`src/rtl/mem_arbiter.sv`:
```
// mem_arbiter: sequences a single-ported, fixed-latency unified memory shared
// by the instruction fetch stage and the data memory stage. One requester is
// granted at a time, the access is held for LATENCY cycles, and the returned
// data is presented together with a one-cycle done pulse.
module mem_arbiter #(
    parameter int LATENCY = 4,   // legal range 2..15
    parameter int ADDR_W  = 16,
    parameter int DATA_W  = 16
) (
    input  logic              clk,
    input  logic              rst,        // asynchronous, active-low

    // Instruction fetch side
    input  logic              if_req,
    input  logic [ADDR_W-1:0] if_addr,
    input  logic              flush,
    output logic [DATA_W-1:0] if_rdata,
    output logic              if_done,

    // Data side
    input  logic              dm_rd,
    input  logic              dm_wr,
    input  logic [ADDR_W-1:0] dm_addr,
    input  logic [DATA_W-1:0] dm_wdata,
    output logic [DATA_W-1:0] dm_rdata,
    output logic              dm_done,

    // Pipeline control
    output logic              stall_if,
    output logic              stall_mem,
    output logic              err,

    // Memory macro
    output logic              mem_en,
    output logic              mem_wr,
    output logic [ADDR_W-1:0] mem_addr,
    output logic [DATA_W-1:0] mem_wdata,
    input  logic [DATA_W-1:0] mem_rdata
);

    typedef enum logic [1:0] {
        IDLE,
        IACC,   // instruction access in flight
        DACC    // data access in flight
    } state_t;

    typedef enum logic {
        GRANT_IF,
        GRANT_DATA
    } grant_t;

    // Value of cnt during the final cycle of an access.
    localparam logic [3:0] LAST_CNT = 4'(LATENCY - 1);

    state_t     state;
    grant_t     last_grant;
    logic [3:0] cnt;
    logic       squash;     // fetch in flight was flushed; drop its result

    logic       if_eligible;
    logic       dm_eligible;
    logic       grant_if;
    logic       grant_data;

    // Request qualification and arbitration, evaluated while IDLE.
    // A requester is not eligible in the cycle its own done pulse is high,
    // which lets the other side win the back-to-back slot. On a tie, the side
    // that was not granted last time wins so neither can starve.
    always_comb begin
        // NOTE: every signal gets a default first so no path through this block
        // leaves it unassigned, which would otherwise infer a latch.
        if_eligible = 1'b0;
        dm_eligible = 1'b0;
        grant_if    = 1'b0;
        grant_data  = 1'b0;

        if_eligible = if_req & ~flush & ~if_done;
        dm_eligible = (dm_rd ^ dm_wr) & ~dm_done;

        if (dm_eligible && (!if_eligible || last_grant != GRANT_DATA)) begin
            grant_data = 1'b1;
        end else if (if_eligible) begin
            grant_if = 1'b1;
        end
    end

    // Stalls follow the requests directly: a stage holds until it sees done.
    assign stall_if  = if_req & ~if_done;
    assign stall_mem = (dm_rd | dm_wr) & ~dm_done;

    // Main sequencer: grant, hold the access for LATENCY cycles, return data.
    // mem_wr/mem_addr/mem_wdata double as the capture registers, so they stay
    // constant for the whole access and return to zero in IDLE.
    always_ff @(posedge clk or negedge rst) begin
        if (!rst) begin
            state      <= IDLE;
            last_grant <= GRANT_IF;
            cnt        <= '0;
            squash     <= 1'b0;
            if_rdata   <= '0;
            if_done    <= 1'b0;
            dm_rdata   <= '0;
            dm_done    <= 1'b0;
            err        <= 1'b0;
            mem_en     <= 1'b0;
            mem_wr     <= 1'b0;
            mem_addr   <= '0;
            mem_wdata  <= '0;
        end else begin
            // NOTE: state is updated with non-blocking assignments so every
            // register samples pre-edge values regardless of statement order.
            // Pulses default low and are raised only in the cycle they apply.
            if_done <= 1'b0;
            dm_done <= 1'b0;
            err     <= 1'b0;

            case (state)
                IDLE: begin
                    cnt    <= '0;
                    squash <= 1'b0;
                    // Conflicting read+write is never granted; flag it instead.
                    err    <= dm_rd & dm_wr;

                    if (grant_data) begin
                        state      <= DACC;
                        last_grant <= GRANT_DATA;
                        mem_en     <= 1'b1;
                        mem_wr     <= dm_wr;
                        mem_addr   <= dm_addr;
                        mem_wdata  <= dm_wdata;
                    end else if (grant_if) begin
                        state      <= IACC;
                        last_grant <= GRANT_IF;
                        mem_en     <= 1'b1;
                        mem_wr     <= 1'b0;
                        mem_addr   <= if_addr;
                        mem_wdata  <= '0;
                    end
                end

                IACC: begin
                    // The memory cannot abort, so a flush only marks the
                    // result for discard.
                    if (flush) begin
                        squash <= 1'b1;
                    end

                    if (cnt == LAST_CNT) begin
                        // A flush arriving in the very last cycle still counts.
                        if (!(squash || flush)) begin
                            if_rdata <= mem_rdata;
                            if_done  <= 1'b1;
                        end
                        state     <= IDLE;
                        cnt       <= '0;
                        squash    <= 1'b0;
                        mem_en    <= 1'b0;
                        mem_wr    <= 1'b0;
                        mem_addr  <= '0;
                        mem_wdata <= '0;
                    end else begin
                        cnt <= cnt + 4'd1;
                    end
                end

                DACC: begin
                    if (cnt == LAST_CNT) begin
                        // Writes complete with a done pulse but leave the
                        // load data register untouched.
                        if (!mem_wr) begin
                            dm_rdata <= mem_rdata;
                        end
                        dm_done   <= 1'b1;
                        state     <= IDLE;
                        cnt       <= '0;
                        mem_en    <= 1'b0;
                        mem_wr    <= 1'b0;
                        mem_addr  <= '0;
                        mem_wdata <= '0;
                    end else begin
                        cnt <= cnt + 4'd1;
                    end
                end

                default: begin
                    state <= IDLE;
                end
            endcase
        end
    end

endmodule

```
`config.mk`:
```
export PLATFORM = ihp-sg13g2
export DESIGN_NAME = mem_arbiter
export DESIGN_NICKNAME = d
export VERILOG_FILES = /design/src/rtl/mem_arbiter.sv
export SDC_FILE = /design/constraint.sdc
export NUM_CORES = 1
export LEC_CHECK = 0
export BUFFER_PORTS_ARGS = -buffer_cell sg13g2_buf_4
export CORE_MARGIN = 24
export CORE_UTILIZATION = 36
export DETAILED_ROUTE_END_ITERATION = 16
export GPL_ROUTABILITY_DRIVEN = 0
export SLEW_MARGIN = 20
export SYNTH_ARGS = -nofsm -noshare
export SYNTH_HDL_FRONTEND = slang
export SYNTH_SLANG_ARGS = --single-unit
```
`constraint.sdc`:
```
create_clock -name clk -period 1.1 [get_ports clk]
set_input_delay 0 -clock clk [delete_from_list [all_inputs] [get_ports clk]]
set_output_delay 0 -clock clk [all_outputs]
set_load 0.01 [all_outputs]
```
* Word-level counts from Yosys, hierarchy flattened
Cells that the tools add are included.
** Word-level totals
- Flip-flop bits (word level) :: 77
- Bits of input ports :: 70
- Logic and storage cells :: 82
** Operators by class
- $add $sub $neg :: 1
- Equality and inequality tests :: 6
- Multiplexer cells :: 33
- Bitwise logic cells :: 14
- Reductions and logical operators :: 15
** Operators by type and width (count)
- two-way mux 16 bit :: 5
- one-hot mux 16 bit (2 select lines) :: 2
- two-way mux 1 bit :: 17
- AND reduction 3 bit :: 3
- one-hot mux 4 bit (2 select lines) :: 1
- bitwise AND 1 bit :: 6
- two-way mux 2 bit :: 3
- != test 3 bit, second input constant :: 2
- inverter 1 bit :: 6
- one-hot mux 1 bit (2 select lines) :: 3
- AND reduction 2 bit :: 3
- nonzero test 2 bit :: 3
- adder 4 x 1 -> 4 bit, second input constant :: 1
- equality test 4 x 2 -> 1 bit, second input constant :: 1
- two-way mux 4 bit :: 1
- one-hot mux 2 bit (2 select lines) :: 1
- equality test 2 x 1 -> 1 bit, second input constant :: 1
- equality test 2 bit, second input constant :: 1
- zero test 2 bit :: 1
- logical OR 1 bit :: 2
- != test 2 x 1 -> 1 bit, second input constant :: 1
- OR reduction 2 bit :: 1
- logical AND 1 bit :: 1
- zero test 1 bit :: 1
- 2 further kinds :: 2

* Longest topological paths before layout
Gate-level depths: netlist (run 1).
- Word-level depth :: 10
- Mapped depth :: 7
- Mapped depth without buffers :: 5

* Worst setup path before layout (run 1)
No wires, ideal clock.
- Path type :: reg2reg
- From :: register state[1]
- To :: register mem_wr
- Arrival :: 1021 ps
- Required time :: 984 ps
- Setup slack :: -37 ps
- Cell stages (with the launch flop) :: 8
- Buffers on the path :: 2
- Cell sequence :: dfrbpq_1 buf_16 nand2b_2 nor3_2 nor4_2 buf_8 a22oi_1 inv_1
** Between the ends
- Cells in the longest elaborated chain, start to end :: 4
- Elaborated cells on any way between the ends :: 9
- Those cells by class :: eq/ne: 4; mux: 1; reduce/logical: 4
** Ends and longest elaborated chain
- from (decl) :: RTL line 55 : state_t state;
- from (signal assigned) :: RTL line 96 : state <= IDLE;
- from (signal assigned) :: RTL line 125 : state <= DACC;
- from (signal assigned) :: RTL line 132 : state <= IACC;
- equality test 2 bit or equality test 2 x 1 -> 1 bit (tied branches) :: RTL line 117 : case (state)
- OR reduction 2 bit (no line)
- != test 2 x 1 -> 1 bit (no line) or nonzero test 2 bit (tied branches)
- AND reduction 3 bit (no line)
- to (signal assigned) :: RTL line 128 : mem_wr <= dm_wr;
- to (decl) :: RTL line 35 : output logic mem_wr,
Parallel ways exist; a longest one is shown, timed or not.
A chain may end at the register's enable or synchronous reset.

* Worst setup path in the final report (run 1)
- From :: register state[1]
- To :: register mem_addr[9]
** Between the ends
- Cells in the longest elaborated chain, start to end :: 4
- Elaborated cells on any way between the ends :: 9
- Those cells by class :: eq/ne: 4; mux: 1; reduce/logical: 4
** Ends and longest elaborated chain
- equality test 2 bit or equality test 2 x 1 -> 1 bit (tied branches) :: RTL line 117
- OR reduction 2 bit (no line)
- != test 2 x 1 -> 1 bit (no line) or nonzero test 2 bit (tied branches)
- AND reduction 3 bit (no line)
- to (signal assigned) :: RTL line 129 : mem_addr <= dm_addr;
- to (signal assigned) :: RTL line 136 : mem_addr <= if_addr;
- to (decl) :: RTL line 36 : output logic [ADDR_W-1:0] mem_addr,
Parallel ways exist; a longest one is shown, timed or not.

==> results of run 1 <==
metal layers:
layer,vias up,GRT usage
Metal1,1584,-
Metal2,1439,0.183
Metal3,83,0.117
Metal4,0,0.00131
Metal5,-,0
per-stage QoR:
stage / instance area, um^2 / setup TNS [ns]
floorplan: 5970 / 0
global placement: 8270 / 0
detailed placement: 8270 / -0.229
CTS: 9910 / 0
global route: 10300 / -0.388
finish: 10300 / 0
logic make-up (layout without fill, tap and decap cells):
group | Yosys count | in the layout | share of synthesized area
flip-flops | 77 | 77 | 0.633
AO/OA/AOI/OAI | 50 | 50 | 0.0883
buffers and inverters | 36 | 330 | 0.0660
AND/OR/NAND/NOR | 76 | 76 | 0.110
XOR/XNOR | 1 | 1 | 0.00243
multiplexers | 33 | 33 | 0.100
state kept, by name, indices dropped and copies added, names as in the netlist:
| signal | flops |
|---|---|
| cnt | 4 |
| dm_done | 1 |
| dm_rdata | 16 |
| err | 1 |
| if_done | 1 |
| if_rdata | 16 |
| last_grant | 1 |
| mem_addr | 16 |
| mem_en | 1 |
| mem_wdata | 16 |
| mem_wr | 1 |
| squash | 1 |
| state | 2 |
cell type report:
type                            instances  area share
Clock buffer                           29      0.0466
Timing Repair Buffer                  276       0.395
Clock inverter                          3     0.00159
Sequential cell                        77       0.368
Inverter                               22      0.0117
Multi-Input combinational cell        160       0.177
worst max path at each step:
| stage | start | to | slack (ns) |
|---|---|---|---|
| 2_1_floorplan | cnt[0] | if_rdata[0] | 0.003 |
| 6_report | state[1] | mem_addr[9] | 0.006 |
| 4_1_cts | if_done | mem_addr[11] | 0.002 |
| 3_5_place_dp | if_done | mem_wdata[7] | -0.02 |
| 3_3_place_gp | cnt[3] | dm_rdata[2] | 0.009 |
| 5_1_grt | state[1] | mem_wdata[1] | -0.05 |
report_power, final:
part / internal [mW] / switching [mW]
Combinational: 2.44 / 1.60
Sequential: 5.46 / 0.477
Clock: 1.22 / 0.761
Total: 9.12 / 2.84
placed cells by master, fill, tap and decap left out, drive strengths merged:
| master | netlist | final |
|---|---|---|
| a21o | 1 | 1 |
| a21oi | 9 | 9 |
| a221oi | 1 | 1 |
| a22oi | 33 | 33 |
| and2 | 1 | 1 |
| and3 | 2 | 2 |
| buf | 14 | 236 |
| dfrbpq | 77 | 77 |
| dlygate4sd3 | 0 | 69 |
| inv | 22 | 25 |
| mux2 | 33 | 33 |
| nand2 | 41 | 41 |
| nand2b | 6 | 6 |
| nand3 | 3 | 3 |
| nand4 | 1 | 1 |
| nor2 | 7 | 7 |
| nor2b | 5 | 5 |
| nor3 | 4 | 4 |
| nor4 | 2 | 2 |
| o21ai | 6 | 6 |
| or2 | 3 | 3 |
| or4 | 1 | 1 |
| xnor2 | 1 | 1 |
repair_timing:
action / 4_1_cts / 5_1_grt
endpoints found under the hold margin: 76 / 0
hold buffers: 69 / 0
setup endpoints to repair: 19 / 60
setup buffers: 0 / 16
resized for setup: 5 / 29
gates cloned: 0 / 0
pin swaps: 1 / 17
worst max-delay path, delay by kind of cell, from the launching register on:
| kind | cells | cell delay (ns) |
|---|---|---|
| simple gates | 3 | 0.36 |
| compound gates | 2 | 0.27 |
| flops | 1 | 0.21 |
| buf+inv | 1 | 0.14 |
==> metrics.md, run 1 <==
| Metric | Value |
|---|---|
| Outcome | complete, but fails checks |
| Failing checks | max-fanout violations |
| Gr usage total | 0.0735 |
| Sequential cell area | 0.00378 mm^2 |
| Slew Limit Fails | 0 |
| Synth Register Bits | 77 |
| Bufs on Longest Clock Path | 2 |
| Clock network latency to the later pin of the worst-skew pair | 0.33 ns |
| Syn_nets | 343 |
| Slowest CP cell | dfrbpq_2 |
| Max-fanout violation count | 1 |
| Leak pwr | 480 nW |
| Crit path max fanout | 7 |
| Leading area contributor after synthesis | dfrbpq_1 |
| Crit Reg-Reg Endpoint | mem_addr[9] |
| Post-synth top flop | dfrbpq_1 |
| I/O pins | 141 |
| Data required, critical path | 1.31 ns |
| Vias in the first global route | 3307 |
| Layout cell share with drive strength beyond 1 | 0.349 |
| Die Span X | 177 um |
| Reg-to-reg slack, setup | 0.006 ns |
| Hold depth | 5 |
| CTS H-tree lvls | 4 |
| Setup WS pre-CTS | -0.0211 ns |
| DRC Markers | 0 |
| CTS Sinks | 77 |
| FILL cells | 730 |
| Initial DRC Count | 146 |
| Max layer used | Metal4 |
| FF-to-FF path depth | 6 |
| Worst slew margin | 0.905 |
| Largest net degree at the start of global routing | 17 |
| Clock skew | 0.00511 ns |
| Die ar. | 0.0312 mm^2 |
| TritonCTS buffer count | 17 |
| Cells along the critical path | nor2_1 -> nand3_1 -> a21oi_2 -> buf_2 -> a22oi_1 -> nand2_1 |
| Final #Nets | 624 |
| Antenna violation net count after detailed routing | 0 |
| Clock-pin slew on the worst setup and hold paths | 0.03 ns |
| Cells after Synth | 273 |
| Post-synth top area share | 0.633 |
| Root buffer cell | buf_4 |
| Worst Setup Path Type | register to register |
| Post-synth top cells | dfrbpq_1, nand2_1, a22oi_1, mux2_1, inv_1 |
| Worst VDD drop | 12.9 mV |
| Hold Worst Slack | 0.112 ns |
| CTS tree | done |
| Buffers on Ports | 140 |
| Hold WC Path Type | primary input to register |
| Startpoint types | register |
| Overall Power | 12.0 mW |
| DR WL/cell | 30.1 um |
| Finished Core Util | 0.641 |
| Router iterations before antenna repair | 4 |
| Area growth, synth to finish | 72.3% |
| Hold worst-path end | last_grant |
| Area contributors post-synth | dfrbpq_1, mux2_1, a22oi_1 |
| Seq/Total Area, Yosys | 0.633 |
| Total power per unit cell area | 1160 mW/mm^2 |
| Routed Metal4 length | 487 um |
| Crit end category | register |
| Final setup fails | 0 |
| Wl on Metal2 | 8.91 mm |
| Arrival @ worst endpoint | 1.30 ns |
| # rows | 33 |
| Metal3 routed WL | 7.65 mm |
| Hold Path Origin | if_req |
| Core box area | 0.0160 mm^2 |
| F_max | 914 MHz |
| Post-Syn Area per Cell | 21.8 um^2 |
| Tap Cells | 0 |
| HPWL Detailed | 12.1 mm |
| Critical R2R Launch | state[1] |
| Max-cap viol count | 0 |
| Fin crit share | 0.994 |
| Vias per inst | 5.48 |
| CP max stage delay | 0.21 ns |
| Layout Cells excl Fill | 567 |
| Total number of yosys warnings | 1 |
| Placed Cells | 450 |
| Die Y | 177 um |
| Routed vias | 3106 |
| RSZ-0062 raised after global routing | yes |
| Final Hold Vio Count | 0 |
| Area of the multi-input gates | 0.00182 mm^2 |
| Congestion Overflow GR | 0 |
| Antenna violations before repair | 0 |
| WL final | 17.1 mm |
| Yosys cell types | 32 |
| Most common cell in the netlist | dfrbpq_1 |
| Antenna Cells | 0 |
| Initial Util | 0.372 |
| Slew @ Worst Pin | 0.239 ns |
| Post-layout minimum cycle time | 1.09 ns |
| Worst setup margin | 0.00632 ns |
| Mapped cell area | 0.00596 mm^2 |
| First-pass GRT wire length | 24.9 mm |
Power figures use the tool's default switching activity.
==> inputs of run 2 (changes only) <==
--- a/config.mk
+++ b/config.mk
@@ -5,11 +5,13 @@
 export SDC_FILE = /design/constraint.sdc
 export NUM_CORES = 1
 export LEC_CHECK = 0
+export ABC_AREA = 1
 export BUFFER_PORTS_ARGS = -buffer_cell sg13g2_buf_4
 export CORE_MARGIN = 24
-export CORE_UTILIZATION = 36
+export CORE_UTILIZATION = 45
 export DETAILED_ROUTE_END_ITERATION = 16
 export GPL_ROUTABILITY_DRIVEN = 0
+export PLACE_DENSITY = 0.78
 export SLEW_MARGIN = 20
 export SYNTH_ARGS = -nofsm -noshare
 export SYNTH_HDL_FRONTEND = slang
==> metrics.md, run 2 <==
| Metric | Value |
|---|---|
| Leak pwr | 295 nW (-39%) |
| Vias per inst | 5.73 (+4.6%) |
| DRC Markers | 0 (unchanged) |
| Final Hold Vio Count | 0 (unchanged) |
| # rows | 30 (-9.1%) |
| CP max stage delay | 0.19 ns (-0.02 ns) |
| Clock share of power | 0.152 (-0.014) |
| Hold WC Path Type | primary input to register |
| Failing checks | max-fanout violations, negative setup slack |
| Buffers on Ports | 140 (unchanged) |
| Initial Util | 0.467 (+0.0957) |
| Seq/Total Area, Yosys | 0.608 (-0.0249) |
| Post-synth top area share | 0.608 (-0.0249) |
| Combinational Power Share | 0.374 (+0.036) |
| Router iterations before antenna repair | 4 (unchanged) |
| Antenna Cells | 0 (unchanged) |
| RSZ-0062 raised after global routing | yes |
| Area contributors post-synth | dfrbpq_1, nand2_1, o21ai_1 |
| Syn_nets | 457 (+33%) |
| Crit path max fanout | 5 (-2) |
| Sequential power share | 0.474 (-0.022) |
| Core box area | 0.0133 mm^2 (-17%) |
| Most used cell, CP | nand2_2 |
| Mapped cell area | 0.00621 mm^2 (+4.1%) |
| Cells along the critical path | nor2_2 -> buf_2 -> nand2_2 -> nand3_1 -> nand3_1 -> buf_4 -> buf_8 -> buf_8 -> nand2_2 -> nand2_2 |
| Final #Nets | 743 (+19%) |
| Switching Share | 0.274 (+0.0366) |
| Tap Cells | 0 (unchanged) |
| TritonCTS buffer count | 17 (unchanged) |
| Max-fanout violation count | 1 (unchanged) |
| Worst setup margin | -0.0388 ns (-0.0451 ns) |
| Bufs on Longest Clock Path | 2 (unchanged) |
| Crit end category | register |
| Outcome | complete, but fails checks |
| Vias in the first global route | 3747 (+13%) |
| CP Buf/Inv Count | 4 (+3) |
| Slowest CP cell | dfrbpq_2 |
| Congestion Overflow GR | 0 (unchanged) |
| Post-Syn Area per Cell | 16.0 um^2 (-27%) |
| First-pass GRT wire length | 27.3 mm (+9.7%) |
| Startpoint types | register |
| Top delay family on crit path | simple AND/OR/NAND/NOR gates |
| Post-synth top cells | nand2_1, dfrbpq_1, o21ai_1, inv_1, nand3_1 |
| Layout Cells excl Fill | 674 (+19%) |
| Die Span X | 165 um (-6.4%) |
| CTS tree | done |
| CTS Sinks | 77 (unchanged) |
| Finished Core Util | 0.804 (+0.163) |
| Antenna violation net count after detailed routing | 0 (unchanged) |
| Initial DRC Count | 235 (+61%) |
| WL final | 19.8 mm (+16%) |
| Final setup fails | 13 (+13) |
| Data required, critical path | 1.31 ns (about the same) |
| Area growth, synth to finish | 72.0% |
| Arrival @ worst endpoint | 1.35 ns (+0.05 ns) |
| Die Y | 165 um (-6.4%) |
| Worst Setup Path Type | register to register |
| Internal | 8.67 mW (-5.0%) |
| Layout cell share with drive strength beyond 1 | 0.344 (-0.00499) |
| Placed Area | 0.00858 mm^2 (+3.8%) |
| HPWL Detailed | 12.9 mm (+6.8%) |
| Routed vias | 3863 (+24%) |
| Post-synth top flop | dfrbpq_1 |
| Leading area contributor after synthesis | dfrbpq_1 |
| Total power per unit cell area | 1120 mW/mm^2 (-3.9%) |
| Commonest cells after routing, fill and taps aside | buf_4, nand2_1, dfrbpq_1 |
| Worst VDD drop | 30.5 mV (+140%) |
| Yosys cell types | 19 (-41%) |
| Placed Cells | 565 (+26%) |
| Post-layout minimum cycle time | 1.14 ns (+0.0451 ns) |
| Cells after Synth | 387 (+42%) |
| F_max | 878 MHz (-4.0%) |
| Clock-pin slew on the worst setup and hold paths | 0.03 ns (about the same) |
| Post-route cell area | 0.0107 mm^2 (+3.9%) |
| Most common cell in the netlist | nand2_1 |
| Psw | 3.27 mW (+15%) |
| DR WL/cell | 29.4 um (-2.2%) |
| Slew @ Worst Pin | 0.245 ns (+0.00567 ns) |
| Overall Power | 11.9 mW (-0.19%) |
| CTS H-tree lvls | 4 (unchanged) |
| Clock skew | 0.00345 ns (-0.00166 ns) |
| Largest net degree at the start of global routing | 17 (unchanged) |
| Slew Limit Fails | 0 (unchanged) |
| Hold Worst Slack | 0.204 ns (+0.0919 ns) |
| Clock network latency to the later pin of the worst-skew pair | 0.33 ns (about the same) |
| Root buffer cell | buf_4 |
| I/O pins | 141 (unchanged) |
| Antenna violations before repair | 0 (unchanged) |
| Worst slew margin | 0.902 (-0.00226) |
| Synth Register Bits | 77 (unchanged) |
| Commonest non-fill, non-tap cell in the layout | buf_4 |
| Total number of yosys warnings | 1 (unchanged) |
| Gr usage total | 0.0917 (+0.0182) |
| Die ar. | 0.0274 mm^2 (-12%) |
| Max-cap viol count | 0 (unchanged) |
| Fin crit share | 1.04 (+0.0410) |
==> run 2: cell families after synthesis <==
family	count (synthesis)	share of synthesized area
buffers and inverters	50	0.0532
AO/OA/AOI/OAI	43	0.0649
flip-flops	77	0.608
XOR/XNOR	1	0.00234
AND/OR/NAND/NOR	216	0.272
==> run 2: through the flow <==
step / TNS, ns / setup slack (ns)
after floorplan: 0 / 0.0307
after CTS: -0.0245 / -0.0176
after global routing: -2.09 / -0.0916
final: -0.250 / -0.0388
after detailed placement: -0.197 / -0.0341
after global placement: 0 / 0.0355
==> run 2: final timing paths <==
kind,start,end,slack [ns],cells past startpoint
max in group asynchronous,rst,state[0],0.40,4
worst max-delay path,if_done,mem_addr[5],-0.04,10
min in group asynchronous,rst,dm_rdata[15],0.39,3
worst max register to register,if_done,mem_addr[5],-0.04,10
worst min-delay path,if_req,mem_en,0.20,8
worst min register to register,mem_wdata[3],mem_wdata[3],0.29,2
==> run 2: layer usage <==
layer   wire (um)  global-route usage  up-vias  part of all wire
Metal4        882             0.00235        2             0.045
Metal5         11                   0        -           0.00056
Metal2      10100               0.230     1827              0.51
Metal1          -                   -     1881                 -
Metal3       8810               0.144      153              0.44
==> run 2: timing repair <==
item                                    in CTS  in global routing
gates resized for setup                      2                 70
setup buffers                                4                 17
hold endpoints to repair                    67                  3
pin swaps                                    2                 23
endpoints found under the setup margin      40                 61
hold buffers                                68                  1
==> run 2: cell type report <==
| type | instances | area (um^2) |
|---|---|---|
| Clock inverter | 3 | 16.3 |
| Sequential cell | 77 | 3780 |
| Timing Repair Buffer | 288 | 4120 |
| Inverter | 29 | 161 |
| Fill cell | 428 | 2610 |
| Multi-Input combinational cell | 260 | 2210 |
| Clock buffer | 17 | 392 |
==> run 2: power groups by stage <==
stage	Sequential (mW)	Clock (mW)	Combinational (mW)
after floorplan	5.71	0	1.32
after global placement	5.61	0	3.30
after detailed placement	5.61	0	3.41
after CTS	5.59	1.84	3.63
after global routing	5.73	1.97	4.81
final	5.66	1.82	4.46
==> run 2: tightest hold or removal path, cell delays in order <==
cell and delay (ns):
buf_4 0.06, inv_1 0.04, nor2_2 0.04, buf_2 0.08
nand2_2 0.04, buf_1 0.07, a21o_1 0.12, nand2_1 0.05
==> inputs of run 3 (changes only) <==
--- a/config.mk
+++ b/config.mk
@@ -8,10 +8,10 @@
 export ABC_AREA = 1
 export BUFFER_PORTS_ARGS = -buffer_cell sg13g2_buf_4
 export CORE_MARGIN = 24
-export CORE_UTILIZATION = 45
+export CORE_UTILIZATION = 50
 export DETAILED_ROUTE_END_ITERATION = 16
 export GPL_ROUTABILITY_DRIVEN = 0
-export PLACE_DENSITY = 0.78
+export PLACE_DENSITY = 0.82
 export SLEW_MARGIN = 20
 export SYNTH_ARGS = -nofsm -noshare
 export SYNTH_HDL_FRONTEND = slang
==> constraint.sdc (replaced) <==
create_clock -name clk -period 1.2 [get_ports clk]
set_input_delay 0 -clock clk [delete_from_list [all_inputs] [get_ports clk]]
set_output_delay 0 -clock clk [all_outputs]
set_load 0.01 [all_outputs]
==> metrics.md, run 3 (synthesis gave the netlist of run 2 again) <==
| Metric | Value |
|---|---|
| Max-cap viol count | 0 (unchanged) |
| Vias in the first global route | 3827 (+2.1%) |
| Area of the multi-input gates | 0.00214 mm^2 (-2.8%) |
| CTS Sinks | 77 (unchanged) |
| Final setup fails | 4 (-9) |
| Top delay family on crit path | buffers and inverters |
| Leak pwr | 223 nW (-24%) |
| Combinational Power Share | 0.348 (-0.026) |
| Outcome | complete, but fails checks |
| Total power per unit cell area | 1040 mW/mm^2 (-7.4%) |
| Post-route cell area | 0.0102 mm^2 (-4.3%) |
| Die ar. | 0.0254 mm^2 (-7.2%) |
| Hold WC Path Type | primary input to register |
| Clock skew | 0.00696 ns (+0.00351 ns) |
| Final Hold Vio Count | 0 (unchanged) |
| Root buffer cell | buf_4 |
| Worst slew margin | 0.908 (+0.00583) |
| Congestion Overflow GR | 0 (unchanged) |
| Overall Power | 10.6 mW (-11%) |
| F_max | 786 MHz |
| CP max stage delay | 0.38 ns (+0.19 ns) |
| Area growth, synth to finish | 64.6% |
| Largest net degree at the start of global routing | 17 (unchanged) |
| Tap Cells | 0 (unchanged) |
| Clock network latency to the later pin of the worst-skew pair | 0.34 ns (about the same) |
| Most used cell, CP | nand2_1 |
| CTS H-tree lvls | 4 (unchanged) |
| Crit end category | register |
| Core box area | 0.0118 mm^2 (-11%) |
| Clock share of power | 0.161 (+0.009) |
| Initial Util | 0.527 (+0.0593) |
| Worst Setup Path Type | primary input to register |
| Clock-pin slew on the worst setup and hold paths | 0.03 ns (about the same) |
| Failing checks | max-fanout violations, negative setup slack |
| Sequential cell area | 0.00377 mm^2 (-0.24%) |
| Final #Nets | 727 (-2.2%) |
| Cells along the critical path | dlygate4sd3_1 -> buf_4 -> nand2_1 -> inv_1 -> nor3_2 -> buf_1 -> nand4_1 -> nand2_1 -> nand2_1 -> nand2_1 |
| CP Buf/Inv Count | 4 (unchanged) |
| Worst VDD drop | 22.4 mV (-27%) |
| Die Y | 159 um (-3.6%) |
| Buffers on Ports | 140 (unchanged) |
| Max-fanout violation count | 1 (unchanged) |
| DRC Markers | 0 (unchanged) |
| Bufs on Longest Clock Path | 2 (unchanged) |
| Slew Limit Fails | 0 (unchanged) |
| Data required, critical path | 1.41 ns (+0.10 ns) |
| Vias per inst | 6.06 (+5.8%) |
| Crit path max fanout | 8 (+3) |
| I/O pins | 141 (unchanged) |
| Layout cell share with drive strength beyond 1 | 0.301 (-0.0433) |
| Post-layout minimum cycle time | 1.27 ns |
| Switching Share | 0.283 (+0.00938) |
| Fin crit share | 1.06 |
| Placed Area | 0.00848 mm^2 (-1.1%) |
| FILL cells | 328 (-23%) |
| First-pass GRT wire length | 28.4 mm (+4.2%) |
| Sequential power share | 0.491 (+0.017) |
| Commonest non-fill, non-tap cell in the layout | nand2_1 |
| Routed vias | 3989 (+3.3%) |
| Slowest CP cell | dlygate4sd3_1 |
| Arrival @ worst endpoint | 1.48 ns (+0.13 ns) |
| Router iterations before antenna repair | 5 (+1) |
| Slew @ Worst Pin | 0.230 ns (-0.0146 ns) |
| Initial DRC Count | 377 (+60%) |
| TritonCTS buffer count | 17 (unchanged) |
| Setup WS pre-CTS | 0.00610 ns (+0.0402 ns) |
| Psw | 2.99 mW (-8.4%) |
| Startpoint types | primary input |
| CTS tree | done |
| Commonest cells after routing, fill and taps aside | nand2_1, buf_4, dfrbpq_1 |
| WL final | 20.8 mm (+4.9%) |
| Finished Core Util | 0.867 (+0.0629) |
| Antenna violations before repair | 0 (unchanged) |
| # rows | 28 (-6.7%) |
| Antenna Cells | 0 (unchanged) |
| Gr usage total | 0.101 (+0.00901) |
| Internal | 7.58 mW (-13%) |
| Die Span X | 159 um (-3.6%) |
| Antenna violation net count after detailed routing | 0 (unchanged) |
| DR WL/cell | 31.6 um (+7.5%) |
| Worst setup margin | -0.0723 ns (-0.0335 ns) |
| HPWL Detailed | 12.7 mm (-1.9%) |
## run 3: path summary, 6_finish.rpt
check	startpoint	to	slack (ns)	cells after the start
min in group asynchronous	rst	dm_rdata[1]	0.24	2
worst min-delay path	if_req	mem_en	0.11	7
worst max register to register	dm_done	mem_addr[8]	-0.03	6
worst max-delay path	dm_wr	mem_addr[8]	-0.07	10
max in group asynchronous	rst	dm_rdata[7]	0.50	4
worst min register to register	if_rdata[15]	if_rdata[15]	0.29	2
## run 3: power by group through the flow
stage | sequential [mW] | combinational, mW | clock [mW]
2_1_floorplan | 5.23 | 1.21 | 0
3_3_place_gp | 5.15 | 2.95 | 0
3_5_place_dp | 5.16 | 3.07 | 0
4_1_cts | 5.14 | 3.22 | 1.69
5_1_grt | 5.27 | 3.97 | 1.84
6_report | 5.20 | 3.68 | 1.70
## run 3: final cells by class
cell class | instances | share of cell area
clock inverters | 3 | 0.00160
multi-input cells | 260 | 0.210
repair buffers | 272 | 0.365
inverters | 29 | 0.0155
clock buffers | 17 | 0.0384
flip-flops and latches | 77 | 0.369
## run 3: routing by layer
metal	track usage	vias up	routed length, um
Metal1	-	1842	-
Metal5	0.00302	-	81
Metal4	0.00473	12	1410
Metal2	0.254	1893	10400
Metal3	0.153	242	8850
## run 3: tightest hold or removal path, cell delays in order
cell and delay (ns):
buf_4 0.06, inv_1 0.04, nor2_2 0.04, buf_1 0.06, nand2_1 0.04, a21o_1 0.12, nand2_1 0.05
## run 3: what timing repair did
item,CTS,global route
endpoints found under the setup margin,2,50
hold endpoints to repair,69,0
resized for setup,1,27
setup buffers,0,12
hold buffers,68,0
pin swaps,0,7
## run 3: through the flow
step	cells	setup TNS (ns)	hold WS (ns)
2_1_floorplan	387	0	0.0762
3_3_place_gp	558	0	0.169
3_5_place_dp	558	0	0.171
4_1_cts	646	0	0.0630
5_1_grt	658	-1.59	0.115
6_report	658	-0.121	0.106
